This design was run with modified .lib files in place of the original ASAP7 PDK's. Gate delays, capacitances and power were changed (see the excerpt below), so these are not the results of the original ASAP7. The PDK's .lef, .gds and wire RC files are unchanged.

`config.mk`:
```
export PLATFORM = asap7
export DESIGN_NAME = time_date_counter
export DESIGN_NICKNAME = d
export VERILOG_FILES = /design/src/rtl/time_date_counter.sv
export SDC_FILE = /design/constraint.sdc
export NUM_CORES = 1
export LEC_CHECK = 0
export ABC_AREA = 1
export BC_NLDM_LIB_FILES = /design/modified/asap7sc7p5t_AO_RVT_FF_nldm_211120.lib /design/modified/asap7sc7p5t_INVBUF_RVT_FF_nldm_220122.lib /design/modified/asap7sc7p5t_OA_RVT_FF_nldm_211120.lib /design/modified/asap7sc7p5t_SIMPLE_RVT_FF_nldm_211120.lib /design/modified/asap7sc7p5t_SEQ_RVT_FF_nldm_220123.lib
export BUFFER_PORTS_ARGS = -buffer_cell BUFx2_ASAP7_75t_R
export CORE_UTILIZATION = 35
export CORNER = BC
export DETAILED_ROUTE_END_ITERATION = 6
export HOLD_SLACK_MARGIN = 6.0
export REMOVE_ABC_BUFFERS = 1
export SYNTH_ARGS = -nofsm -noshare
export SYNTH_HDL_FRONTEND = slang
export SYNTH_SLANG_ARGS = --single-unit
export TNS_END_PERCENT = 20
```
`constraint.sdc`:
```
# times in ps, capacitances in fF
create_clock -name clk_32_768K -period 545 [get_ports clk_32_768K]
set_input_delay 0 -clock clk_32_768K [delete_from_list [all_inputs] [get_ports clk_32_768K]]
set_output_delay 0 -clock clk_32_768K [all_outputs]
set_load 3 [all_outputs]
```
`src/rtl/time_date_counter.sv`:
```
// Real-time clock and calendar counter driven by a 32.768 kHz clock.
// Counts seconds through years with a month-length/leap-year aware day
// field. A set mode freezes time and lets push buttons edit one field at a
// time; an edit FSM selects the field and drives the blink/page hints.
module time_date_counter #(
    parameter int CLK_FREQ = 32768,
    parameter int YEAR_MAX = 99,
    parameter int YEAR_W   = 7
) (
    input  logic              clk_32_768K,
    input  logic              Rst_n,
    input  logic              Mode,
    input  logic              Sel_Next,
    input  logic              Inc,
    input  logic              Dec,
    input  logic              Clr,
    input  logic              Hour12,
    output logic [5:0]        Sec_Time,
    output logic [5:0]        Min_Time,
    output logic [4:0]        Hr_Time,
    output logic [4:0]        Hr_Disp,
    output logic              Pm,
    output logic [4:0]        Day_Date,
    output logic [3:0]        Mon_Date,
    output logic [YEAR_W-1:0] Year_Date,
    output logic [2:0]        Edit,
    output logic [1:0]        Blink,
    output logic              Display,
    output logic              Tick_1Hz,
    output logic              Day_Rollover
);

    localparam int                 PRESC_W    = $clog2(CLK_FREQ);
    localparam logic [PRESC_W-1:0] PRESC_LAST = PRESC_W'(CLK_FREQ - 1);
    localparam logic [YEAR_W-1:0]  YEAR_LAST  = YEAR_W'(YEAR_MAX);
    // Common width for the shared field-adjust helper.
    localparam int                 FW         = (YEAR_W > 6) ? YEAR_W : 6;

    typedef enum logic [2:0] {
        EDIT_SEC  = 3'd0,
        EDIT_MIN  = 3'd1,
        EDIT_HR   = 3'd2,
        EDIT_DAY  = 3'd3,
        EDIT_MON  = 3'd4,
        EDIT_YEAR = 3'd5
    } edit_e;

    // Synchronizer stages for {Clr, Dec, Inc, Sel_Next, Mode}; the third
    // stage holds the previous synchronized value for edge detection.
    logic [4:0] sync1_q, sync2_q, sync3_q;
    logic       mode_s, mode_rise;
    logic       sel_e, inc_e, dec_e, clr_e;

    logic [PRESC_W-1:0] presc_q;
    logic               sec_tick;

    logic [5:0]        sec_q, sec_n;
    logic [5:0]        min_q, min_n;
    logic [4:0]        hr_q, hr_n;
    logic [4:0]        day_q, day_n;
    logic [3:0]        mon_q, mon_n;
    logic [YEAR_W-1:0] year_q, year_n;
    logic [4:0]        dim_cur, dim_new;
    logic              tick_q, roll_q;

    edit_e edit_q, edit_n;

    function automatic logic [4:0] days_in_month(input logic [3:0] mon,
                                                 input logic [1:0] year_lo);
        case (mon)
            4'd2:                    return (year_lo == 2'b00) ? 5'd29 : 5'd28;
            4'd4, 4'd6, 4'd9, 4'd11: return 5'd30;
            default:                 return 5'd31;
        endcase
    endfunction

    // Clear to minimum, or step up/down with wrap inside [lo, hi].
    function automatic logic [FW-1:0] adjust(input logic [FW-1:0] v,
                                             input logic [FW-1:0] lo,
                                             input logic [FW-1:0] hi,
                                             input logic          do_clr,
                                             input logic          do_inc,
                                             input logic          do_dec);
        adjust = v;
        if (do_clr)
            adjust = lo;
        else if (do_inc && !do_dec)
            adjust = (v >= hi) ? lo : v + FW'(1);
        else if (do_dec && !do_inc)
            adjust = (v <= lo) ? hi : v - FW'(1);
    endfunction

    // Two-flop synchronizers plus one delay stage for edge detection.
    always_ff @(posedge clk_32_768K or negedge Rst_n) begin
        if (!Rst_n) begin
            sync1_q <= '0;
            sync2_q <= '0;
            sync3_q <= '0;
        end else begin
            // NOTE: non-blocking assignments so each stage samples the value
            // its predecessor held before this edge, forming a real pipeline.
            sync1_q <= {Clr, Dec, Inc, Sel_Next, Mode};
            sync2_q <= sync1_q;
            sync3_q <= sync2_q;
        end
    end

    assign mode_s    = sync2_q[0];
    assign mode_rise = sync2_q[0] & ~sync3_q[0];
    assign sel_e     = sync2_q[1] & ~sync3_q[1];
    assign inc_e     = sync2_q[2] & ~sync3_q[2];
    assign dec_e     = sync2_q[3] & ~sync3_q[3];
    assign clr_e     = sync2_q[4] & ~sync3_q[4];

    // Prescaler: counts cycles within a second, parked at 0 in set mode.
    always_ff @(posedge clk_32_768K or negedge Rst_n) begin
        if (!Rst_n)
            presc_q <= '0;
        else if (mode_s || presc_q == PRESC_LAST)
            presc_q <= '0;
        else
            presc_q <= presc_q + PRESC_W'(1);
    end

    assign sec_tick = ~mode_s & (presc_q == PRESC_LAST);
    assign dim_cur  = days_in_month(mon_q, year_q[1:0]);

    // Next time/date: carry chain on a tick, single-field edits in set mode.
    always_comb begin
        // NOTE: every variable written here gets a default first so no
        // path leaves it unassigned and no latch is inferred.
        sec_n   = sec_q;
        min_n   = min_q;
        hr_n    = hr_q;
        day_n   = day_q;
        mon_n   = mon_q;
        year_n  = year_q;
        dim_new = dim_cur;
        if (sec_tick) begin
            if (sec_q != 6'd59) begin
                sec_n = sec_q + 6'd1;
            end else begin
                sec_n = 6'd0;
                if (min_q != 6'd59) begin
                    min_n = min_q + 6'd1;
                end else begin
                    min_n = 6'd0;
                    if (hr_q != 5'd23) begin
                        hr_n = hr_q + 5'd1;
                    end else begin
                        hr_n = 5'd0;
                        if (day_q < dim_cur) begin
                            day_n = day_q + 5'd1;
                        end else begin
                            day_n = 5'd1;
                            if (mon_q != 4'd12) begin
                                mon_n = mon_q + 4'd1;
                            end else begin
                                mon_n  = 4'd1;
                                year_n = (year_q == YEAR_LAST) ? '0 : year_q + YEAR_W'(1);
                            end
                        end
                    end
                end
            end
        end else if (mode_s) begin
            case (edit_q)
                EDIT_SEC: sec_n = 6'(adjust(FW'(sec_q), FW'(0), FW'(59), clr_e, inc_e, dec_e));
                EDIT_MIN: min_n = 6'(adjust(FW'(min_q), FW'(0), FW'(59), clr_e, inc_e, dec_e));
                EDIT_HR:  hr_n  = 5'(adjust(FW'(hr_q), FW'(0), FW'(23), clr_e, inc_e, dec_e));
                EDIT_DAY: day_n = 5'(adjust(FW'(day_q), FW'(1), FW'(dim_cur), clr_e, inc_e, dec_e));
                EDIT_MON: begin
                    mon_n   = 4'(adjust(FW'(mon_q), FW'(1), FW'(12), clr_e, inc_e, dec_e));
                    dim_new = days_in_month(mon_n, year_q[1:0]);
                    if (day_q > dim_new)
                        day_n = dim_new;
                end
                EDIT_YEAR: begin
                    year_n  = YEAR_W'(adjust(FW'(year_q), FW'(0), FW'(YEAR_MAX), clr_e, inc_e, dec_e));
                    dim_new = days_in_month(mon_q, year_n[1:0]);
                    if (day_q > dim_new)
                        day_n = dim_new;
                end
                default: ;
            endcase
        end
    end

    // Time/date registers and the one-cycle status pulses.
    always_ff @(posedge clk_32_768K or negedge Rst_n) begin
        if (!Rst_n) begin
            sec_q  <= 6'd0;
            min_q  <= 6'd0;
            hr_q   <= 5'd0;
            day_q  <= 5'd1;
            mon_q  <= 4'd1;
            year_q <= '0;
            tick_q <= 1'b0;
            roll_q <= 1'b0;
        end else begin
            sec_q  <= sec_n;
            min_q  <= min_n;
            hr_q   <= hr_n;
            day_q  <= day_n;
            mon_q  <= mon_n;
            year_q <= year_n;
            tick_q <= sec_tick;
            roll_q <= sec_tick && sec_q == 6'd59 && min_q == 6'd59 && hr_q == 5'd23;
        end
    end

    // Edit FSM state register.
    always_ff @(posedge clk_32_768K or negedge Rst_n) begin
        if (!Rst_n)
            edit_q <= EDIT_SEC;
        else
            edit_q <= edit_n;
    end

    // Edit FSM next state: advance on Sel_Next in set mode, SEC on entry.
    always_comb begin
        edit_n = edit_q;
        case (edit_q)
            EDIT_SEC:  if (mode_s && sel_e) edit_n = EDIT_MIN;
            EDIT_MIN:  if (mode_s && sel_e) edit_n = EDIT_HR;
            EDIT_HR:   if (mode_s && sel_e) edit_n = EDIT_DAY;
            EDIT_DAY:  if (mode_s && sel_e) edit_n = EDIT_MON;
            EDIT_MON:  if (mode_s && sel_e) edit_n = EDIT_YEAR;
            EDIT_YEAR: if (mode_s && sel_e) edit_n = EDIT_SEC;
            default:   edit_n = EDIT_SEC;
        endcase
        if (mode_rise)
            edit_n = EDIT_SEC;
    end

    // Edit FSM outputs: blink group and display page for the selected field.
    always_comb begin
        Blink   = 2'b00;
        Display = 1'b0;
        if (mode_s) begin
            case (edit_q)
                EDIT_SEC:  begin Blink = 2'b01; Display = 1'b0; end
                EDIT_MIN:  begin Blink = 2'b10; Display = 1'b0; end
                EDIT_HR:   begin Blink = 2'b11; Display = 1'b0; end
                EDIT_DAY:  begin Blink = 2'b01; Display = 1'b1; end
                EDIT_MON:  begin Blink = 2'b10; Display = 1'b1; end
                EDIT_YEAR: begin Blink = 2'b11; Display = 1'b1; end
                default:   begin Blink = 2'b00; Display = 1'b0; end
            endcase
        end
    end

    // 12/24-hour display conversion.
    always_comb begin
        Hr_Disp = hr_q;
        Pm      = 1'b0;
        if (Hour12) begin
            Pm = (hr_q >= 5'd12);
            if (hr_q == 5'd0 || hr_q == 5'd12)
                Hr_Disp = 5'd12;
            else if (hr_q > 5'd12)
                Hr_Disp = hr_q - 5'd12;
        end
    end

    assign Sec_Time     = sec_q;
    assign Min_Time     = min_q;
    assign Hr_Time      = hr_q;
    assign Day_Date     = day_q;
    assign Mon_Date     = mon_q;
    assign Year_Date    = year_q;
    assign Edit         = edit_q;
    assign Tick_1Hz     = tick_q;
    assign Day_Rollover = roll_q;

endmodule

```
`asap7_excerpts/config.mk`:
```
# From asap7/config.mk (excerpt)
# The design's config.mk overrides what is set with ?=.
export DONT_USE_CELLS          = *x1p*_ASAP7* *xp*_ASAP7*
export DONT_USE_CELLS          += SDF* ICG*
export MIN_ROUTING_LAYER       ?= M2
export MIN_CLK_ROUTING_LAYER   ?= M4
export MAX_ROUTING_LAYER       ?= M7
```
`asap7_excerpts/tech.lef`:
```
# From asap7/lef/asap7_tech_1x_201209.lef (excerpt)
LAYER M2
  TYPE ROUTING ;
  DIRECTION HORIZONTAL ;
  WIDTH 0.018 ;
  PITCH 0.045 0.036 ;
END M2
LAYER M3
  TYPE ROUTING ;
  DIRECTION VERTICAL ;
  PITCH 0.036 ;
  WIDTH 0.018 ;
END M3
LAYER M4
  TYPE ROUTING ;
  DIRECTION HORIZONTAL ;
  PITCH 0.048 ;
  WIDTH 0.024 ;
END M4
LAYER M5
  TYPE ROUTING ;
  DIRECTION VERTICAL ;
  PITCH 0.048 ;
  WIDTH 0.024 ;
END M5
LAYER M6
  TYPE ROUTING ;
  DIRECTION HORIZONTAL ;
  PITCH 0.064 ;
  WIDTH 0.032 ;
END M6
LAYER M7
  TYPE ROUTING ;
  DIRECTION VERTICAL ;
  PITCH 0.064 ;
  WIDTH 0.032 ;
  TYPE ROUTING ;
  DIRECTION VERTICAL ;
END M7
# From asap7/lef/asap7sc7p5t_28_R_1x_220121a.lef (excerpt)
SITE asap7sc7p5t
  CLASS CORE ;
  SIZE 0.054 BY 0.270 ;
END asap7sc7p5t
```
`asap7_excerpts/setRC.tcl`:
```
# From asap7/setRC.tcl (excerpt)
# kohm/um and fF/um, for estimates until the routed wires are extracted.
set_layer_rc -layer M2 -resistance 4.62311E-02 -capacitance 1.84542E-01
set_layer_rc -layer M3 -resistance 3.63251E-02 -capacitance 1.53955E-01
set_layer_rc -layer M4 -resistance 2.03083E-02 -capacitance 1.89434E-01
set_layer_rc -layer M5 -resistance 1.93005E-02 -capacitance 1.71593E-01
set_layer_rc -layer M6 -resistance 1.18619E-02 -capacitance 1.76146E-01
set_layer_rc -layer M7 -resistance 1.25311E-02 -capacitance 1.47030E-01
set_wire_rc -signal -resistance 3.23151E-02 -capacitance 1.73323E-01
set_wire_rc -clock -resistance 5.13971E-02 -capacitance 1.44549E-01
```
`asap7_excerpts/modified/cells.lib`:
```
/* modified .lib: these are not the original PDK's values */
/* An excerpt, not the whole library; the values are the modified ones that the flow read. Cells:
   for some kinds of gate, the type with the most total area after synthesis of the first run. Some
   cells of the worst setup path after synthesis of the first run are included. Some of that path's
   arcs have their delay table, with only the index points near the path's slews and loads. Of an
   arc's conditions, only those that set its delay on the path are kept. Further tables are
   examples, with their first few index points only. All files have the units and conditions of the
   first. Other cells, attributes and tables are omitted. */
/* /design/modified/asap7sc7p5t_AO_RVT_FF_nldm_211120.lib (modified) */
library (asap7sc7p5t_AO_RVT_FF_nldm_211120) {
  delay_model : table_lookup;
  capacitive_load_unit (1,ff);
  leakage_power_unit : "1pW";
  time_unit : "1ps";
  voltage_unit : "1V";
  input_threshold_pct_fall : 50;
  input_threshold_pct_rise : 50;
  nom_voltage : 0.77;
  output_threshold_pct_fall : 50;
  output_threshold_pct_rise : 50;
  slew_lower_threshold_pct_fall : 10;
  slew_lower_threshold_pct_rise : 10;
  slew_upper_threshold_pct_fall : 90;
  slew_upper_threshold_pct_rise : 90;
  lu_table_template (delay_template_7x7_x1) {
    variable_1 : input_net_transition;
    variable_2 : total_output_net_capacitance;
  }
  power_lut_template (power_template_7x7_x1) {
    variable_1 : input_transition_time;
    variable_2 : total_output_net_capacitance;
  }
  cell (AO21x1_ASAP7_75t_R) {
    area : 0.08748;
    leakage_power () {
      value : 61.5113;
    }
    pin (Y) {
      direction : output;
      function : "(A1 * A2) + (B)";
      max_capacitance : 46.08;
      internal_power () {
        related_pin : "B";
        when : "(!A1 * !A2)";
        rise_power (power_template_7x7_x1) {
          index_1 ("5, 10");
          index_2 ("0.72, 1.44");
          values ( \
            "0.186844, 0.195635", \
            "0.177873, 0.185106" \
          );
        }
      }
    }
    pin (A1) {
      direction : input;
      capacitance : 0.78121;
      rise_capacitance : 0.78121;
      fall_capacitance : 0.770612;
    }
    pin (A2) {
      direction : input;
      capacitance : 0.799058;
      rise_capacitance : 0.799058;
      fall_capacitance : 0.798841;
    }
    pin (B) {
      direction : input;
      capacitance : 0.799423;
      rise_capacitance : 0.789791;
      fall_capacitance : 0.799423;
    }
  }
  cell (AO21x2_ASAP7_75t_R) {
    area : 0.10206;
    pin (Y) {
      direction : output;
      function : "(A1 * A2) + (B)";
      max_capacitance : 92.16;
      timing () {
        related_pin : "B";
        timing_sense : positive_unate;
        timing_type : combinational;
        when : "(!A1 * A2)";
        cell_fall (delay_template_7x7_x1) {
          index_1 ("10, 20");
          index_2 ("1.44, 2.88, 5.76");
          values ( \
            "22.3944, 25.2852, 30.0711", \
            "25.0037, 27.8746, 32.6499" \
          );
        }
      }
    }
    pin (A1) {
      direction : input;
      capacitance : 0.78074;
      rise_capacitance : 0.78074;
      fall_capacitance : 0.772263;
    }
    pin (A2) {
      direction : input;
      capacitance : 0.800803;
      rise_capacitance : 0.800707;
      fall_capacitance : 0.800803;
    }
    pin (B) {
      direction : input;
      capacitance : 0.801122;
      rise_capacitance : 0.792056;
      fall_capacitance : 0.801122;
    }
  }
}
/* /design/modified/asap7sc7p5t_INVBUF_RVT_FF_nldm_220122.lib (modified) */
library (asap7sc7p5t_INVBUF_RVT_FF_nldm_211120) {
  lu_table_template (delay_template_7x7_x1) {
    variable_1 : input_net_transition;
    variable_2 : total_output_net_capacitance;
  }
  cell (BUFx2_ASAP7_75t_R) {
    area : 0.0729;
    leakage_power () {
      value : 79.1505;
    }
    pin (Y) {
      direction : output;
      function : "A";
      max_capacitance : 92.16;
      timing () {
        related_pin : "A";
        timing_sense : positive_unate;
        timing_type : combinational;
        cell_rise (delay_template_7x7_x1) {
          index_1 ("5, 10");
          index_2 ("1.44, 2.88, 5.76");
          values ( \
            "16.8112, 19.841, 25.2134", \
            "18.8313, 21.8533, 27.229" \
          );
        }
      }
    }
    pin (A) {
      direction : input;
      capacitance : 0.571272;
      rise_capacitance : 0.571272;
      fall_capacitance : 0.570939;
    }
  }
  cell (INVx1_ASAP7_75t_R) {
    area : 0.04374;
    leakage_power () {
      value : 45.9888;
    }
    pin (Y) {
      direction : output;
      function : "!A";
      max_capacitance : 46.08;
    }
    pin (A) {
      direction : input;
      capacitance : 0.840971;
      rise_capacitance : 0.840924;
      fall_capacitance : 0.840971;
    }
  }
  cell (INVx4_ASAP7_75t_R) {
    area : 0.08748;
    pin (Y) {
      direction : output;
      function : "!A";
      max_capacitance : 184.32;
      timing () {
        related_pin : "A";
        timing_sense : negative_unate;
        timing_type : combinational;
        cell_rise (delay_template_7x7_x1) {
          index_1 ("10, 20, 40");
          index_2 ("2.88, 5.76, 11.52, 23.04");
          values ( \
            "7.1378, 9.70147, 14.0924, 22.7031", \
            "9.37121, 12.7223, 17.8924, 26.5805", \
            "12.4188, 16.8459, 23.8064, 34.3211" \
          );
        }
      }
    }
    pin (A) {
      direction : input;
      capacitance : 3.18976;
      rise_capacitance : 3.18976;
      fall_capacitance : 3.18522;
    }
  }
}
/* /design/modified/asap7sc7p5t_OA_RVT_FF_nldm_211120.lib (modified) */
library (asap7sc7p5t_OA_RVT_FF_nldm_211120) {
  lu_table_template (delay_template_7x7_x1) {
    variable_1 : input_net_transition;
    variable_2 : total_output_net_capacitance;
  }
  cell (OA21x2_ASAP7_75t_R) {
    area : 0.10206;
    leakage_power () {
      value : 95.8983;
    }
    pin (Y) {
      direction : output;
      function : "(A1 * B) + (A2 * B)";
      max_capacitance : 92.16;
    }
    pin (A1) {
      direction : input;
      capacitance : 0.785313;
      rise_capacitance : 0.774852;
      fall_capacitance : 0.785313;
    }
    pin (A2) {
      direction : input;
      capacitance : 0.823582;
      rise_capacitance : 0.823582;
      fall_capacitance : 0.823495;
    }
    pin (B) {
      direction : input;
      capacitance : 0.808128;
      rise_capacitance : 0.808128;
      fall_capacitance : 0.79915;
    }
  }
  cell (OAI21x1_ASAP7_75t_R) {
    area : 0.11664;
    pin (Y) {
      direction : output;
      function : "(!A1 * !A2) + (!B)";
      max_capacitance : 46.08;
      timing () {
        related_pin : "B";
        timing_sense : negative_unate;
        timing_type : combinational;
        when : "(!A1 * A2)";
        cell_fall (delay_template_7x7_x1) {
          index_1 ("40, 80");
          index_2 ("2.88, 5.76, 11.52, 23.04");
          values ( \
            "24.9707, 34.5968, 50.0884, 79.5988", \
            "31.7473, 44.186, 64.3177, 96.0484" \
          );
        }
      }
    }
    pin (A1) {
      direction : input;
      capacitance : 1.5738;
      rise_capacitance : 1.5738;
      fall_capacitance : 1.55565;
    }
    pin (A2) {
      direction : input;
      capacitance : 1.37023;
      rise_capacitance : 1.36856;
      fall_capacitance : 1.37023;
    }
    pin (B) {
      direction : input;
      capacitance : 1.75119;
      rise_capacitance : 1.7504;
      fall_capacitance : 1.75119;
    }
  }
}
/* /design/modified/asap7sc7p5t_SIMPLE_RVT_FF_nldm_211120.lib (modified) */
library (asap7sc7p5t_SIMPLE_RVT_FF_nldm_250407) {
  lu_table_template (delay_template_7x7) {
    variable_1 : input_net_transition;
    variable_2 : total_output_net_capacitance;
  }
  power_lut_template (power_template_7x7) {
    variable_1 : input_transition_time;
    variable_2 : total_output_net_capacitance;
  }
  cell (AND3x1_ASAP7_75t_R) {
    area : 0.08748;
    cell_leakage_power : 41.2687;
    leakage_power () {
      value : 41.2687;
    }
    pin (Y) {
      direction : output;
      function : "(A * B * C)";
      max_capacitance : 46.08;
    }
    pin (A) {
      direction : input;
      capacitance : 0.581457;
      rise_capacitance : 0.580656;
      fall_capacitance : 0.581457;
    }
    pin (B) {
      direction : input;
      capacitance : 0.545078;
      rise_capacitance : 0.545078;
      fall_capacitance : 0.535136;
    }
    pin (C) {
      direction : input;
      capacitance : 0.574421;
      rise_capacitance : 0.574421;
      fall_capacitance : 0.563795;
    }
  }
  cell (AND3x4_ASAP7_75t_R) {
    area : 0.20412;
    pin (Y) {
      direction : output;
      function : "(A * B * C)";
      max_capacitance : 184.32;
      timing () {
        related_pin : "A";
        timing_sense : positive_unate;
        timing_type : combinational;
        cell_rise (delay_template_7x7) {
          index_1 ("10, 20, 40, 80");
          index_2 ("2.88, 5.76, 11.52");
          values ( \
            "25.3451, 29.034, 35.154", \
            "28.8049, 32.4787, 38.5938", \
            "33.8086, 37.5607, 43.7943", \
            "40.4419, 44.1831, 50.31" \
          );
        }
      }
    }
    pin (A) {
      direction : input;
      capacitance : 0.965881;
      rise_capacitance : 0.964075;
      fall_capacitance : 0.965881;
    }
    pin (B) {
      direction : input;
      capacitance : 0.926232;
      rise_capacitance : 0.926232;
      fall_capacitance : 0.897503;
    }
    pin (C) {
      direction : input;
      capacitance : 0.957809;
      rise_capacitance : 0.957809;
      fall_capacitance : 0.928092;
    }
  }
  cell (MAJx2_ASAP7_75t_R) {
    area : 0.13122;
    cell_leakage_power : 100.611;
    leakage_power () {
      value : 100.611;
    }
    pin (Y) {
      direction : output;
      function : "(A * B) + (A * C) + (B * C)";
      max_capacitance : 92.16;
      timing () {
        related_pin : "A";
        timing_sense : positive_unate;
        timing_type : combinational;
        cell_rise (delay_template_7x7) {
          index_1 ("5, 10");
          index_2 ("1.44, 2.88");
          values ( \
            "20.7648, 23.9774", \
            "22.5695, 25.7771" \
          );
        }
      }
    }
    pin (A) {
      direction : input;
      capacitance : 0.620484;
      rise_capacitance : 0.620484;
      fall_capacitance : 0.620196;
    }
    pin (B) {
      direction : input;
      capacitance : 1.17566;
      rise_capacitance : 1.16527;
      fall_capacitance : 1.17566;
    }
    pin (C) {
      direction : input;
      capacitance : 1.01244;
      rise_capacitance : 1.01004;
      fall_capacitance : 1.01244;
    }
  }
  cell (NAND2x1_ASAP7_75t_R) {
    area : 0.08748;
    cell_leakage_power : 57.688;
    leakage_power () {
      value : 57.688;
    }
    pin (Y) {
      direction : output;
      function : "(!A) + (!B)";
      max_capacitance : 46.08;
    }
    pin (A) {
      direction : input;
      capacitance : 1.48899;
      rise_capacitance : 1.48899;
      fall_capacitance : 1.44253;
    }
    pin (B) {
      direction : input;
      capacitance : 1.49116;
      rise_capacitance : 1.48894;
      fall_capacitance : 1.49116;
    }
  }
  cell (NAND2x2_ASAP7_75t_R) {
    area : 0.1458;
    pin (Y) {
      direction : output;
      function : "(!A) + (!B)";
      max_capacitance : 92.16;
      timing () {
        related_pin : "B";
        timing_sense : negative_unate;
        timing_type : combinational;
        cell_fall (delay_template_7x7) {
          index_1 ("10, 20");
          index_2 ("1.44, 2.88, 5.76, 11.52");
          values ( \
            "8.87151, 11.4628, 15.7132, 23.9567", \
            "10.7294, 14.1509, 19.5777, 28.2496" \
          );
        }
      }
    }
    pin (A) {
      direction : input;
      capacitance : 2.89674;
      rise_capacitance : 2.89674;
      fall_capacitance : 2.80994;
    }
    pin (B) {
      direction : input;
      capacitance : 3.06603;
      rise_capacitance : 3.06077;
      fall_capacitance : 3.06603;
    }
  }
  cell (NOR2x1_ASAP7_75t_R) {
    area : 0.08748;
    cell_leakage_power : 48.1665;
    leakage_power () {
      value : 48.1665;
    }
    pin (Y) {
      direction : output;
      function : "(!A * !B)";
      max_capacitance : 46.08;
      internal_power () {
        related_pin : "B";
        rise_power (power_template_7x7) {
          index_1 ("5, 10, 20");
          index_2 ("0.72, 1.44");
          values ( \
            "0.804232, 0.822818", \
            "0.783568, 0.798981", \
            "0.779917, 0.787737" \
          );
        }
      }
    }
    pin (A) {
      direction : input;
      capacitance : 1.38359;
      rise_capacitance : 1.33699;
      fall_capacitance : 1.38359;
    }
    pin (B) {
      direction : input;
      capacitance : 1.40232;
      rise_capacitance : 1.40232;
      fall_capacitance : 1.39983;
    }
  }
  cell (NOR2x2_ASAP7_75t_R) {
    area : 0.1458;
    pin (Y) {
      direction : output;
      function : "(!A * !B)";
      max_capacitance : 92.16;
      timing () {
        related_pin : "B";
        timing_sense : negative_unate;
        timing_type : combinational;
        cell_rise (delay_template_7x7) {
          index_1 ("10, 20, 40, 80");
          index_2 ("1.44, 2.88, 5.76, 11.52");
          values ( \
            "10.5473, 13.5071, 18.8998, 29.477", \
            "13.0531, 16.9737, 23.3214, 33.9528", \
            "16.4156, 21.498, 29.8074, 42.7408", \
            "20.8116, 27.5019, 38.3781, 55.4037" \
          );
        }
      }
    }
    pin (A) {
      direction : input;
      capacitance : 2.67755;
      rise_capacitance : 2.58925;
      fall_capacitance : 2.67755;
    }
    pin (B) {
      direction : input;
      capacitance : 2.82776;
      rise_capacitance : 2.82776;
      fall_capacitance : 2.8224;
    }
  }
  cell (OR2x2_ASAP7_75t_R) {
    area : 0.08748;
    cell_leakage_power : 111.071;
    leakage_power () {
      value : 111.071;
    }
    pin (Y) {
      direction : output;
      function : "(A) + (B)";
      max_capacitance : 92.16;
      timing () {
        related_pin : "B";
        timing_sense : positive_unate;
        timing_type : combinational;
        cell_rise (delay_template_7x7) {
          index_1 ("20, 40");
          index_2 ("1.44, 2.88");
          values ( \
            "15.3246, 17.3395", \
            "18.6476, 20.7168" \
          );
        }
      }
    }
    pin (A) {
      direction : input;
      capacitance : 0.528189;
      rise_capacitance : 0.51659;
      fall_capacitance : 0.528189;
    }
    pin (B) {
      direction : input;
      capacitance : 0.526279;
      rise_capacitance : 0.526279;
      fall_capacitance : 0.525753;
    }
  }
  cell (TIEHIx1_ASAP7_75t_R) {
    area : 0.04374;
    cell_leakage_power : 0.968628;
    leakage_power () {
      value : 0.968628;
    }
    pin (H) {
      direction : output;
      function : "1";
    }
  }
  cell (XOR2x2_ASAP7_75t_R) {
    area : 0.16038;
    cell_leakage_power : 159.297;
    leakage_power () {
      value : 159.297;
    }
    pin (Y) {
      direction : output;
      function : "(A * !B) + (!A * B)";
      max_capacitance : 92.16;
      timing () {
        related_pin : "A";
        timing_sense : non_unate;
        timing_type : combinational;
        cell_rise (delay_template_7x7) {
          index_1 ("5, 10, 20");
          index_2 ("1.44, 2.88");
          values ( \
            "20.8891, 23.227", \
            "22.216, 24.5576", \
            "24.5237, 26.8672" \
          );
        }
      }
    }
    pin (A) {
      direction : input;
      capacitance : 1.1452;
      rise_capacitance : 1.05653;
      fall_capacitance : 1.1452;
    }
    pin (B) {
      direction : input;
      capacitance : 1.244;
      rise_capacitance : 1.244;
      fall_capacitance : 1.23648;
    }
  }
}
/* /design/modified/asap7sc7p5t_SEQ_RVT_FF_nldm_220123.lib (modified) */
library (asap7sc7p5t_SEQ_RVT_FF_nldm_220123) {
  lu_table_template (delay_template_7x7) {
    variable_1 : input_net_transition;
    variable_2 : total_output_net_capacitance;
  }
  power_lut_template (passive_power_template_7x1) {
    variable_1 : input_transition_time;
  }
  cell (DFFASRHQNx1_ASAP7_75t_R) {
    area : 0.37908;
    leakage_power () {
      value : 131.563;
    }
    pin (QN) {
      direction : output;
      function : "IQN";
      max_capacitance : 46.08;
      timing () {
        related_pin : "CLK";
        timing_sense : non_unate;
        timing_type : rising_edge;
        cell_fall (delay_template_7x7) {
          index_1 ("5, 10, 20");
          index_2 ("1.44, 2.88, 5.76, 11.52");
          values ( \
            "55.8082, 64.5241, 77.8181, 99.2575", \
            "57.9295, 66.6464, 79.9364, 101.375", \
            "61.788, 70.5168, 83.8074, 105.242" \
          );
        }
      }
    }
    pin (CLK) {
      direction : input;
      capacitance : 0.488057;
      rise_capacitance : 0.488057;
      fall_capacitance : 0.487869;
      internal_power () {
        when : "(!D * !RESETN * !SETN * !QN)";
        rise_power (passive_power_template_7x1) {
          index_1 ("5, 10, 20");
          values ( \
            "0.458265, 0.451634, 0.445212" \
          );
        }
      }
    }
    pin (D) {
      direction : input;
      capacitance : 0.604726;
      rise_capacitance : 0.604726;
      fall_capacitance : 0.601896;
    }
    pin (RESETN) {
      direction : input;
      capacitance : 0.778822;
      rise_capacitance : 0.778822;
      fall_capacitance : 0.776294;
    }
    pin (SETN) {
      direction : input;
      capacitance : 1.12953;
      rise_capacitance : 1.12725;
      fall_capacitance : 1.12953;
    }
    ff (IQN,IQNN) {
      clear : "!SETN";
      clocked_on : "CLK";
      next_state : "!D";
      preset : "!RESETN";
    }
  }
}
```
(results with the modified .lib)
Use of the excerpt's cells after synthesis of the first run:

Instances and area
* DFFASRHQNx1: number 68, total area 25.777 um2
* AO21x1: number 74, total area 6.474 um2
* NOR2x1: number 62, total area 5.424 um2
* NAND2x1: number 56, total area 4.899 um2
* XOR2x2: number 29, total area 4.651 um2
* INVx1: number 104, total area 4.549 um2
* OA21x2: number 33, total area 3.368 um2
* AND3x1: number 28, total area 2.449 um2
* OAI21x1: number 19, total area 2.216 um2
* BUFx2: number 30, total area 2.187 um2
* OR2x2: number 18, total area 1.575 um2
* AO21x2: number 8, total area 0.816 um2
* NAND2x2: number 4, total area 0.583 um2
* NOR2x2: number 3, total area 0.437 um2
* AND3x4: number 1, total area 0.204 um2
* INVx4: number 2, total area 0.175 um2
* MAJx2: number 1, total area 0.131 um2
* TIEHIx1: number 1, total area 0.044 um2
* types not in the excerpt (20): number 143, total area 15.396 um2
* all cells: number 684, total area 81.356 um2

Slew, load and delay along the worst setup path after synthesis of the first run:

OpenSTA, ideal clock, no wires.

* path kind: register to register
* launch clock arrival: 0.0 ps

Arcs
* DFFASRHQNx1: pins CLK to QN, transitions rise to fall, input slew 0.0 ps, output load 4.88 fF, arc delay 71.6 ps
* NOR2x2: pins B to Y, transitions fall to rise, input slew 50.1 ps, output load 4.08 fF, arc delay 26.7 ps
* AND3x4: pins A to Y, transitions rise to rise, input slew 35.2 ps, output load 4.68 fF, arc delay 34.9 ps
* NAND2x2: pins B to Y, transitions rise to fall, input slew 17.1 ps, output load 2.34 fF, arc delay 12.2 ps
* OR5x2: pins B to Y, transitions fall to fall, input slew 16.2 ps, output load 4.26 fF, arc delay 37.4 ps
* INVx4: pins A to Y, transitions fall to rise, input slew 18.8 ps, output load 8.36 fF, arc delay 14.6 ps
* NAND2x2: pins B to Y, transitions rise to fall, input slew 19.0 ps, output load 9.85 fF, arc delay 25.3 ps
* INVx4: pins A to Y, transitions fall to rise, input slew 37.7 ps, output load 11.46 fF, arc delay 23.0 ps
* OAI21x1: pins A1 to Y, transitions rise to fall, input slew 29.1 ps, output load 0.80 fF, arc delay 10.9 ps
* AO21x2: pins B to Y, transitions fall to fall, input slew 20.0 ps, output load 2.82 fF, arc delay 27.8 ps
* NOR2x2: pins B to Y, transitions fall to rise, input slew 13.8 ps, output load 9.46 fF, arc delay 27.4 ps
* OAI21x1: pins B to Y, transitions rise to fall, input slew 45.0 ps, output load 7.00 fF, arc delay 39.2 ps
* NOR2x1: pins B to Y, transitions fall to rise, input slew 53.9 ps, output load 0.53 fF, arc delay 16.2 ps
* OR2x2: pins B to Y, transitions rise to rise, input slew 21.6 ps, output load 0.60 fF, arc delay 14.4 ps

* arrival time: 381.7 ps
* data required time: 525.0 ps
* path slack: 143.2 ps

(results with the modified .lib)
==> impl_metrics.toml, run 1 <==
[routing]
vias = 6299
drtIter0Drc = 143
vias_per_cell = 6.77
wl_m3_um = 887
m2Wirelength_um = 722
drc = 0
m4_length_um = 159
drtAntennaViolNets = 0
wirelength_mm = 1.80
post_drt_wl_per_cell_um = 1.93
drtPass1Iterations = 4

[layout]
insertedDiodeCount = 0
final_layout_size_suffix_gt1_share_pct = 30.1
layoutNonFillerInstCount = 930
fin_nets = 821
area_delta_synth_final_pct = 14.1

[synthesis]
yosysTopAreaCell = "DFFASRHQNx1"
yosysWarnings = 1
yosysSeqAreaShare_pct = 31.7
synth_commonest_cells = "INVx1 (104), AO21x1 (74), DFFASRHQNx1 (68), NOR2x1 (62), NAND2x1 (56)"
syn_inst = 684
syn_area_um2 = 81.4
ys_ff_latch = 68
synth_top_area_share_pct = 31.7
synthAdderAreaFrac_pct = 0.161
synthXorXnorAreaFrac_pct = 5.72
synth_cell_types = 38
yosys.area_share.simple_pct = 26.4
synth_comb_area_leader = "simple AND/OR/NAND/NOR gates"
ys_async_sr_fraction_pct = 100
yosys_most_used_dff = "DFFASRHQNx1"
synth.most_common_cell = "INVx1"
postSynthAreaPerCell_um2 = 0.119
synth_area_leaders = "DFFASRHQNx1 (32%), AO21x1 (8.0%), NOR2x1 (6.7%), NAND2x1 (6.0%), XOR2x2 (5.7%)"
synth-compound-area-share_pct = 25.6

[die]
die_h_um = 17.2
core_area_um2 = 229
start_util_pct = 35.5
dieArea_um2 = 297
ios = 55
core.rowCount = 56
die_w_um = 17.2

[global_route]
m3_usage_pct = 14.9
grt_max_degree = 48
m4_usage_pct = 2.16
busiest_layer = "M2"
grt_util_m2_pct = 17.3
grt_usage_pct = 7.35
overflow = 0
grt_pass1_wl_mm = 2.85
grt_pass1_vias = 5659

[setup_path]
rr_worst_depth = 12
crit_arrival_ps = 516
worstPathRequired_ps = 594
start_kind = "register"
endpoint_kind = "register"
crit_path_max_fanout = 11
r2r-end = "Year_Date[4]"
worstSetupPathType = "register to register"
reg2reg_slack_ps = 78
reg2reg_from = "presc_q[0]"

[power]
power_density_nw_per_um2 = 15600
switchingPower_mw = 0.584
swShare_pct = 40.3
p_leak_nw = 43.3
seqPwrFrac_pct = 25.6
finalPower_mw = 1.45
p_int_mw = 0.866
power_frac_comb_pct = 63.0
p_clk_share_pct = 11.4
ir_drop_v = 0.00389

[place]
dp_hpwl_mm = 1.36
io_buffer_count = 54
placed_cells = 883
place.gp.congestion = 0.595

[worst_hold_path]
hold_path_class = "input pin to asynchronous set/reset pin"

[timing]
finalHoldViolations = 0
rsz0062_at_grt = "false"
final.min_clock_period_ps = 467
fin_worst_skew_ps = 5.19
min_period_over_period_pct = 85.8
report.final.setup_viol = 0
maxClockFrequency_mhz = 2140
whs_ps = 6.43
max_slew_margin_pct = 54.7
finalSetupTns_ps = 0
finalMaxSlewViolations = 0
worstMarginPinSlew_ps = 145

[cts]
cts-root-buf = "BUFx4"
cts_tree = "done"
cts_buffer_depth = 2
cts_sinks = 68
htreeDepth = 3
cts_buffers = 9
clk_latency_ps = 66
path_clk_slew_ps = 25

[flow_run]
maxCapViolCount = 0

[status]
status = "complete, no violations"
[worst max path at each step]
stage / from / end
final: presc_q[0] / Year_Date[4]
after global routing: presc_q[0] / Year_Date[3]
after CTS: presc_q[0] / Year_Date[4]
after detailed placement: presc_q[0] / Year_Date[4]
after global placement: presc_q[0] / Year_Date[3]
after floorplan: presc_q[0] / Day_Date[0]
[registers in the layout, indices dropped and copies added (netlist names)]
name          count
presc_q          15
Year_Date         7
Min_Time          6
Sec_Time          6
Day_Date          5
Hr_Time           5
sync1_q           5
sync2_q           5
sync3_q           5
Mon_Date          4
Edit              3
Day_Rollover      1
Tick_1Hz          1
[layout make-up]
class | instances | area (um^2)
tie | 68 | 2.97
timing repair buffer | 91 | 6.72
fill | 1252 | 137
tap | 112 | 3.27
clock inverter | 5 | 0.437
multi-input combinational | 462 | 47.1
inverter | 113 | 5.18
clock buffer | 11 | 1.33
sequential | 68 | 25.8
[per-layer routing]
metal	vias up	part of all wire, %
M7	-	0
M1	2451	-
M3	353	49
M2	3460	40
M5	0	1.4
M6	0	0
M4	35	8.9
[kinds of logic (layout without fill, tap and decap cells)]
| group | after synthesis | in the layout |
|---|---|---|
| other cells | 1 | 68 |
| flops | 68 | 68 |
| fa+ha+maj | 1 | 1 |
| xor+xnor | 29 | 29 |
| compound gates | 199 | 199 |
| simple gates | 233 | 233 |
| buf+inv | 153 | 220 |
[power by group through the flow]
stage	Sequential, mW	Combinational, mW	Clock (mW)
3_5_place_dp	0.378	0.905	0
3_3_place_gp	0.378	0.907	0
5_1_grt	0.376	0.944	0.175
6_report	0.371	0.913	0.166
4_1_cts	0.371	0.913	0.168
2_1_floorplan	0.367	0.778	0
[what timing repair did]
action / in CTS / in global routing
endpoints found under the hold margin: 26 / 0
gates resized for setup: 0 / 0
setup endpoints to repair: 0 / 0
setup buffers: 0 / 0
hold buffers: 31 / 0
[layout by cell type (no fill, tap or decap), types with 23 or more instances in the layout]
cell	synthesis	final
AO32x1	23	23
AO21x1	74	74
TIEHIx1	1	68
DFFASRHQNx1	68	68
NAND2x1	56	56
AOI21x1	23	23
NOR2x1	62	62
AND3x1	28	28
AND2x2	24	24
INVx1	104	104
OA21x2	33	33
XOR2x2	29	29
BUFx2	30	85
[critical path, stage by stage (launching register included)]
cell	delay, ps
DFFASRHQNx1	82
NOR2x2	28
AND3x4	36
NAND2x2	13
OR5x2	38
INVx4	16
NAND2x2	34
BUFx3	40
AO21x1	33
OAI21x1	18
NOR2x2	40
NAND2x2	33
OA21x2	30
[through the flow]
stage               instance area (um^2)  utilization (%)  setup WS (ps)
detailed placement                  88.8             38.7           81.7
CTS                                 92.8             40.4           74.6
floorplan                           81.1                -           99.7
global route                        92.8             40.4           58.5
global placement                    88.8             38.7           86.9
finish                              92.8             40.4           77.6
No activity file was read; power rests on OpenSTA's default activity.
==> inputs of run 2 (changes only) <==
- RECOVER_POWER: unset -> 25
(results with the modified .lib)
==> run 2 against run 1 <==
  * Combinational power about the same
  * Count of clock-buffer cells in the layout unchanged
  * Critical path depth unchanged
  * Critical endpoint unchanged
  * Sequential power about the same
  * Global-route usage unchanged
  * Utilization about the same
  * Design area about the same
  * Via count up 0.32%
  * Routed wire length up 0.17%
  * Hold slack better by 3.8 ps
  * Largest cell class unchanged
==> impl_metrics.toml, run 2 (synthesis gave the netlist of run 1 again) <==
[timing]
max_slew_margin_pct = 38.5
fin_worst_skew_ps = 5.20
rsz0062_at_grt = "false"
final.min_clock_period_ps = 468
worstMarginPinSlew_ps = 197
report.final.setup_viol = 0
worst_slack_ps = 76.7
finalMaxSlewViolations = 0
finalHoldViolations = 0
min_period_over_period_pct = 85.9
finalSetupTns_ps = 0
maxClockFrequency_mhz = 2140

[cts]
path_clk_slew_ps = 25
ctsResizeCount = 0
cts_buffers = 9
cts_tree = "done"
cts_setup_buffers = 0
htreeDepth = 3
cts_buffer_depth = 2
ctsHoldBuffers = 31
cts-root-buf = "BUFx4"
clk_latency_ps = 66
cts_sinks = 68

[routing]
vias_per_cell = 6.79
post_drt_wl_per_cell_um = 1.93
drtPass1Iterations = 4
drtIter0Drc = 129
drc = 0
vias = 6319
wl_m3_um = 890
m4_length_um = 151
m2Wirelength_um = 730
wirelength_mm = 1.80
drtAntennaViolNets = 0

[setup_path]
reg2reg_from = "presc_q[0]"
startpoint = "presc_q[0]"
worstPathRequired_ps = 593
slowest_stage = "DFFASRHQNx1"
endpoint_kind = "register"
slowest_delay_ps = 82
cp_common_cell = "NAND2x2"
crit_buf_inv = 2
crit_arrival_ps = 516
path_delay_family = "simple AND/OR/NAND/NOR gates"
start_kind = "register"
crit_path_max_fanout = 11
crit_chain = "NOR2x2 -> AND3x4 -> NAND2x2 -> OR5x2 -> INVx4 -> NAND2x2 -> BUFx3 -> AO21x1 -> OAI21x1 -> NOR2x2 -> NAND2x2 -> OA21x2"
worstSetupPathType = "register to register"

[power]
p_leak_nw = 43.2
ir_drop_v = 0.00390
swShare_pct = 40.3
power_frac_comb_pct = 63.0
p_int_mw = 0.866
seqPwrFrac_pct = 25.6
p_clk_share_pct = 11.4
finalPower_mw = 1.45
power_density_nw_per_um2 = 15600
switchingPower_mw = 0.584

[layout]
final_common_cell = "INVx1"
final_layout_size_suffix_gt1_share_pct = 30.1
area_delta_synth_final_pct = 14.1
insertedDiodeCount = 0
fin_nets = 821
largest_reg_flops = 15
largest-register = "presc_q"
layout_common_cells = "INVx1 (104), BUFx2 (86), AO21x1 (74)"
fillerInstances = 1253

[status]
status = "complete, no violations"

[die]
core_area_um2 = 229
ios = 55
start_util_pct = 35.5
dieArea_um2 = 297
core.rowCount = 56
die_w_um = 17.2
die_h_um = 17.2

[place]
place.gp.congestion = 0.595
dp_hpwl_mm = 1.36
post-place-ws_ps = 81.7
io_buffer_count = 54

[global_route]
grt_usage_pct = 7.35
grt_pass1_wl_mm = 2.85
grt_max_degree = 48
overflow = 0
grt_pass1_vias = 5659

[worst_hold_path]
hold_path_class = "input pin to register"
hp-start = "Clr"

[flow_run]
maxCapViolCount = 0
-- run 2: changes by cell type in the layout (fill, tap and decap cells not counted) --
cell / delta
BUFx2: +1
BUFx3: -1
-- run 2: power by group through the flow --
| stage | clock network (mW) | logic, mW | registers [mW] |
|---|---|---|---|
| after floorplan | 0 | 0.778 | 0.367 |
| after global placement | 0 | 0.907 | 0.378 |
| after detailed placement | 0 | 0.905 | 0.378 |
| after CTS | 0.168 | 0.913 | 0.371 |
| after global routing | 0.175 | 0.944 | 0.377 |
| final | 0.165 | 0.913 | 0.372 |
-- run 2: per-layer routing --
metal | track usage [%] | vias up | share of wire [%]
M5 | 1.31 | 0 | 1.5
M2 | 17.3 | 3487 | 41
M6 | 0 | 0 | 0
M1 | - | 2451 | -
M3 | 14.9 | 342 | 49
M7 | 0 | - | 0
M4 | 2.16 | 39 | 8.4
-- run 2: worst reg2reg max path: stages, from the launching register on --
cell and delay [ps]:
DFFASRHQNx1 82, NOR2x2 28, AND3x4 36, NAND2x2 14, OR5x2 38, INVx4 16, NAND2x2 36, BUFx3 42
AO21x1 35, OAI21x1 19, NOR2x2 40, NAND2x2 35, OA21x2 30
-- run 2: final timing paths --
| check | end | cells past startpoint | slack (ps) |
|---|---|---|---|
| setup / recovery | Year_Date[4] | 12 | 77 |
| hold / removal | sync1_q[4] | 6 | 10 |
| setup reg to reg | Year_Date[4] | 12 | 77 |
| hold reg to reg | sync2_q[3] | 1 | 43 |
| max in group asynchronous | Day_Date[0] | 6 | 462 |
| min in group asynchronous | Mon_Date[2] | 6 | 18 |
-- run 2: stage by stage --
stage	cell area [um^2]	std cells	utilization, %	hold slack, ps
finish	92.8	930	40.4	10.2
global route	92.8	930	40.4	7.47
CTS	92.8	930	40.4	6.32
detailed placement	88.8	883	38.7	0.977
global placement	88.8	883	38.7	0.873
floorplan	81.1	711	-	-35.6
-- run 2: area by class of cell --
type                       count  area (um^2)  area share [%]
clock inverter                 5        0.437           0.471
multi-input combinational    462         47.1            50.8
timing repair buffer          91         6.71            7.23
tap                          112         3.27            3.52
inverter                     113         5.18            5.58
sequential                    68         25.8            27.8
tie                           68         2.97            3.21
clock buffer                  11         1.33            1.43
==> inputs of run 3 (changes only) <==
- ABC_AREA: 1 -> unset
(results with the modified .lib)
==> run 3 against run 2 <==
  * Routed wire length is 4.7% higher
  * Setup slack better by 13 ps
  * First-iteration DRC count is 56% higher
  * Sequential share of layout area is 0.052 points higher
  * Synthesized cell count is 3.1% lower
==> impl_metrics.toml, run 3 <==
[status]
status = "complete, no violations"

[place]
dp_hpwl_mm = 1.32
place.gp.congestion = 0.543
placed_cells = 853
post-place-ws_ps = 99.6
io_buffer_count = 54
placed_area_um2 = 88.8

[timing]
finalHoldViolations = 0
report.final.setup_viol = 0
finalSetupTns_ps = 0
whs_ps = 9.10
worst_slack_ps = 89.3
fin_worst_skew_ps = 5.22
worstMarginPinSlew_ps = 176
finalMaxSlewViolations = 0
max_slew_margin_pct = 45.0
maxClockFrequency_mhz = 2190
rsz0062_at_grt = "false"
min_period_over_period_pct = 83.6
final.min_clock_period_ps = 456

[die]
die_w_um = 17.3
core.rowCount = 56
core_area_um2 = 231
ios = 55
start_util_pct = 35.6
dieArea_um2 = 300
die_h_um = 17.3

[routing]
vias = 6651
drtAntennaViolNets = 0
drtIter0Drc = 201
drc = 0
wirelength_mm = 1.88
post_drt_wl_per_cell_um = 2.09
vias_per_cell = 7.38
drtPass1Iterations = 4

[global_route]
grt_max_degree = 38
grt_pass1_vias = 5926
grt_pass1_wl_mm = 2.99
grt_usage_pct = 7.58
overflow = 0

[layout]
largest-register = "presc_q"
final_area_um2 = 92.6
layoutNonFillerInstCount = 901
layout_common_cells = "BUFx2 (87), DFFASRHQNx1 (68), TIEHIx1 (68)"
final_layout_size_suffix_gt1_share_pct = 33.1
final_common_cell = "BUFx2"
fin_nets = 792
post-route-util_pct = 40.1
area_delta_synth_final_pct = 12.7
insertedDiodeCount = 0
largest_reg_flops = 15

[cts]
cts_buffer_depth = 2
ctsResizeCount = 0
clk_latency_ps = 66
htreeDepth = 3
cts-root-buf = "BUFx4"
cts_sinks = 68
path_clk_slew_ps = 26
cts_buffers = 9
cts_tree = "done"

[setup_path]
crit_arrival_ps = 503
crit_path_max_fanout = 16
reg2reg_from = "presc_q[0]"
rr_worst_depth = 9
r2r-end = "Day_Date[1]"
endpoint_kind = "register"
worstPathRequired_ps = 592
worstSetupPathType = "register to register"
reg2reg_slack_ps = 89
start_kind = "register"

[power]
ir_drop_v = 0.00384
power_frac_comb_pct = 54.3
p_clk_share_pct = 13.8
p_int_mw = 0.632
swShare_pct = 39.3
seqPwrFrac_pct = 31.9
switchingPower_mw = 0.409
finalPower_mw = 1.04
power_density_nw_per_um2 = 11200
p_leak_nw = 41.3

[worst_hold_path]
hp-start = "Mode"
hold_end = "sync1_q[0]"
hold_path_class = "input pin to register"
whs_path_depth = 6

[synthesis]
yosysSeqAreaShare_pct = 31.4
synth.most_common_cell = "DFFASRHQNx1"
yosysWarnings = 1
ys_ff_latch = 68
ys_async_sr_fraction_pct = 100
synth_area_leaders = "DFFASRHQNx1 (31%), AO21x1 (6.9%), AND3x1 (4.9%), OA21x2 (4.7%), OR3x1 (4.6%)"
synth_top_area_share_pct = 31.4
postSynthAreaPerCell_um2 = 0.124
yosysTopAreaCell = "DFFASRHQNx1"
yosys_most_used_dff = "DFFASRHQNx1"
synth_commonest_cells = "DFFASRHQNx1 (68), INVx1 (66), AO21x1 (65), AND3x1 (46), OR3x1 (43)"
synth_cell_types = 41
syn_area_um2 = 82.1
syn_inst = 663

[flow_run]
maxCapViolCount = 0
==> run 3: changes by cell type in the layout (fill, tap and decap cells not counted), moves of 6 or more <==
cell,previous run,this run
NOR2x1,62,31
NAND2x1,56,42
AO221x1,0,8
INVx1,104,66
OA211x2,3,27
XNOR2x2,0,16
XOR2x2,29,4
AND2x2,24,33
OR3x1,13,43
AO21x2,8,1
AND3x1,28,46
AO21x1,74,65
AND4x1,1,7
==> run 3: power groups by stage <==
stage / Combinational (mW) / Sequential, mW / Clock (mW)
floorplan: 0.471 / 0.328 / 0
global placement: 0.560 / 0.339 / 0
detailed placement: 0.559 / 0.339 / 0
CTS: 0.566 / 0.332 / 0.146
global route: 0.588 / 0.338 / 0.152
finish: 0.565 / 0.333 / 0.143
==> run 3: layout make-up <==
| cell class | instances | area, um^2 |
|---|---|---|
| clock buffer | 9 | 0.919 |
| clock inverter | 7 | 0.583 |
| fill | 1243 | 138 |
| inverter | 69 | 3.06 |
| multi-input combinational | 477 | 49.3 |
| sequential | 68 | 25.8 |
| tap | 112 | 3.27 |
| tie | 68 | 2.97 |
| timing repair buffer | 91 | 6.69 |
==> run 3: cell families (layout without fill, tap and decap cells) <==
kind of cell	Yosys count	count (layout)	synth area share [%]
flops	68	68	31.4
other cells	1	68	0.0532
compound gates	220	220	29.9
xor+xnor	20	20	3.90
simple gates	237	237	26.3
buf+inv	117	176	8.50
==> run 3: metal layers <==
| metal | routed length [um] | track usage, % | vias up | share of wire (%) |
|---|---|---|---|---|
| M2 | 742 | 18.2 | 3709 | 39 |
| M4 | 154 | 1.73 | 41 | 8.2 |
| M5 | 30 | 1.38 | 0 | 1.6 |
| M3 | 955 | 15.6 | 382 | 51 |
| M6 | 0 | 0 | 0 | 0 |
| M1 | - | - | 2519 | - |
| M7 | 0 | 0 | - | 0 |
==> run 3: timing repair <==
action / CTS / global route
setup buffers: 0 / 0
hold endpoints to repair: 43 / 0
hold buffers: 32 / 0
==> run 3: worst max-delay path by stage <==
stage,cells after the start,start,slack [ps],end
5_1_grt,9,presc_q[0],77,Day_Date[1]
3_5_place_dp,9,presc_q[0],100,Day_Date[1]
4_1_cts,9,presc_q[0],93,Day_Date[1]
2_1_floorplan,10,sync3_q[3],115,Day_Date[0]
6_report,9,presc_q[0],89,Day_Date[1]
3_3_place_gp,9,presc_q[0],104,Day_Date[1]
==> run 3: critical path, cell delays in order, from the launching register on <==
cell and delay, ps:
DFFASRHQNx1 80, OR5x1 46, OR5x1 41, OR3x2 40
NAND2x2 43, OR3x1 58, OA211x2 43, OA21x2 33
NAND2x2 25, OAI21x1 18
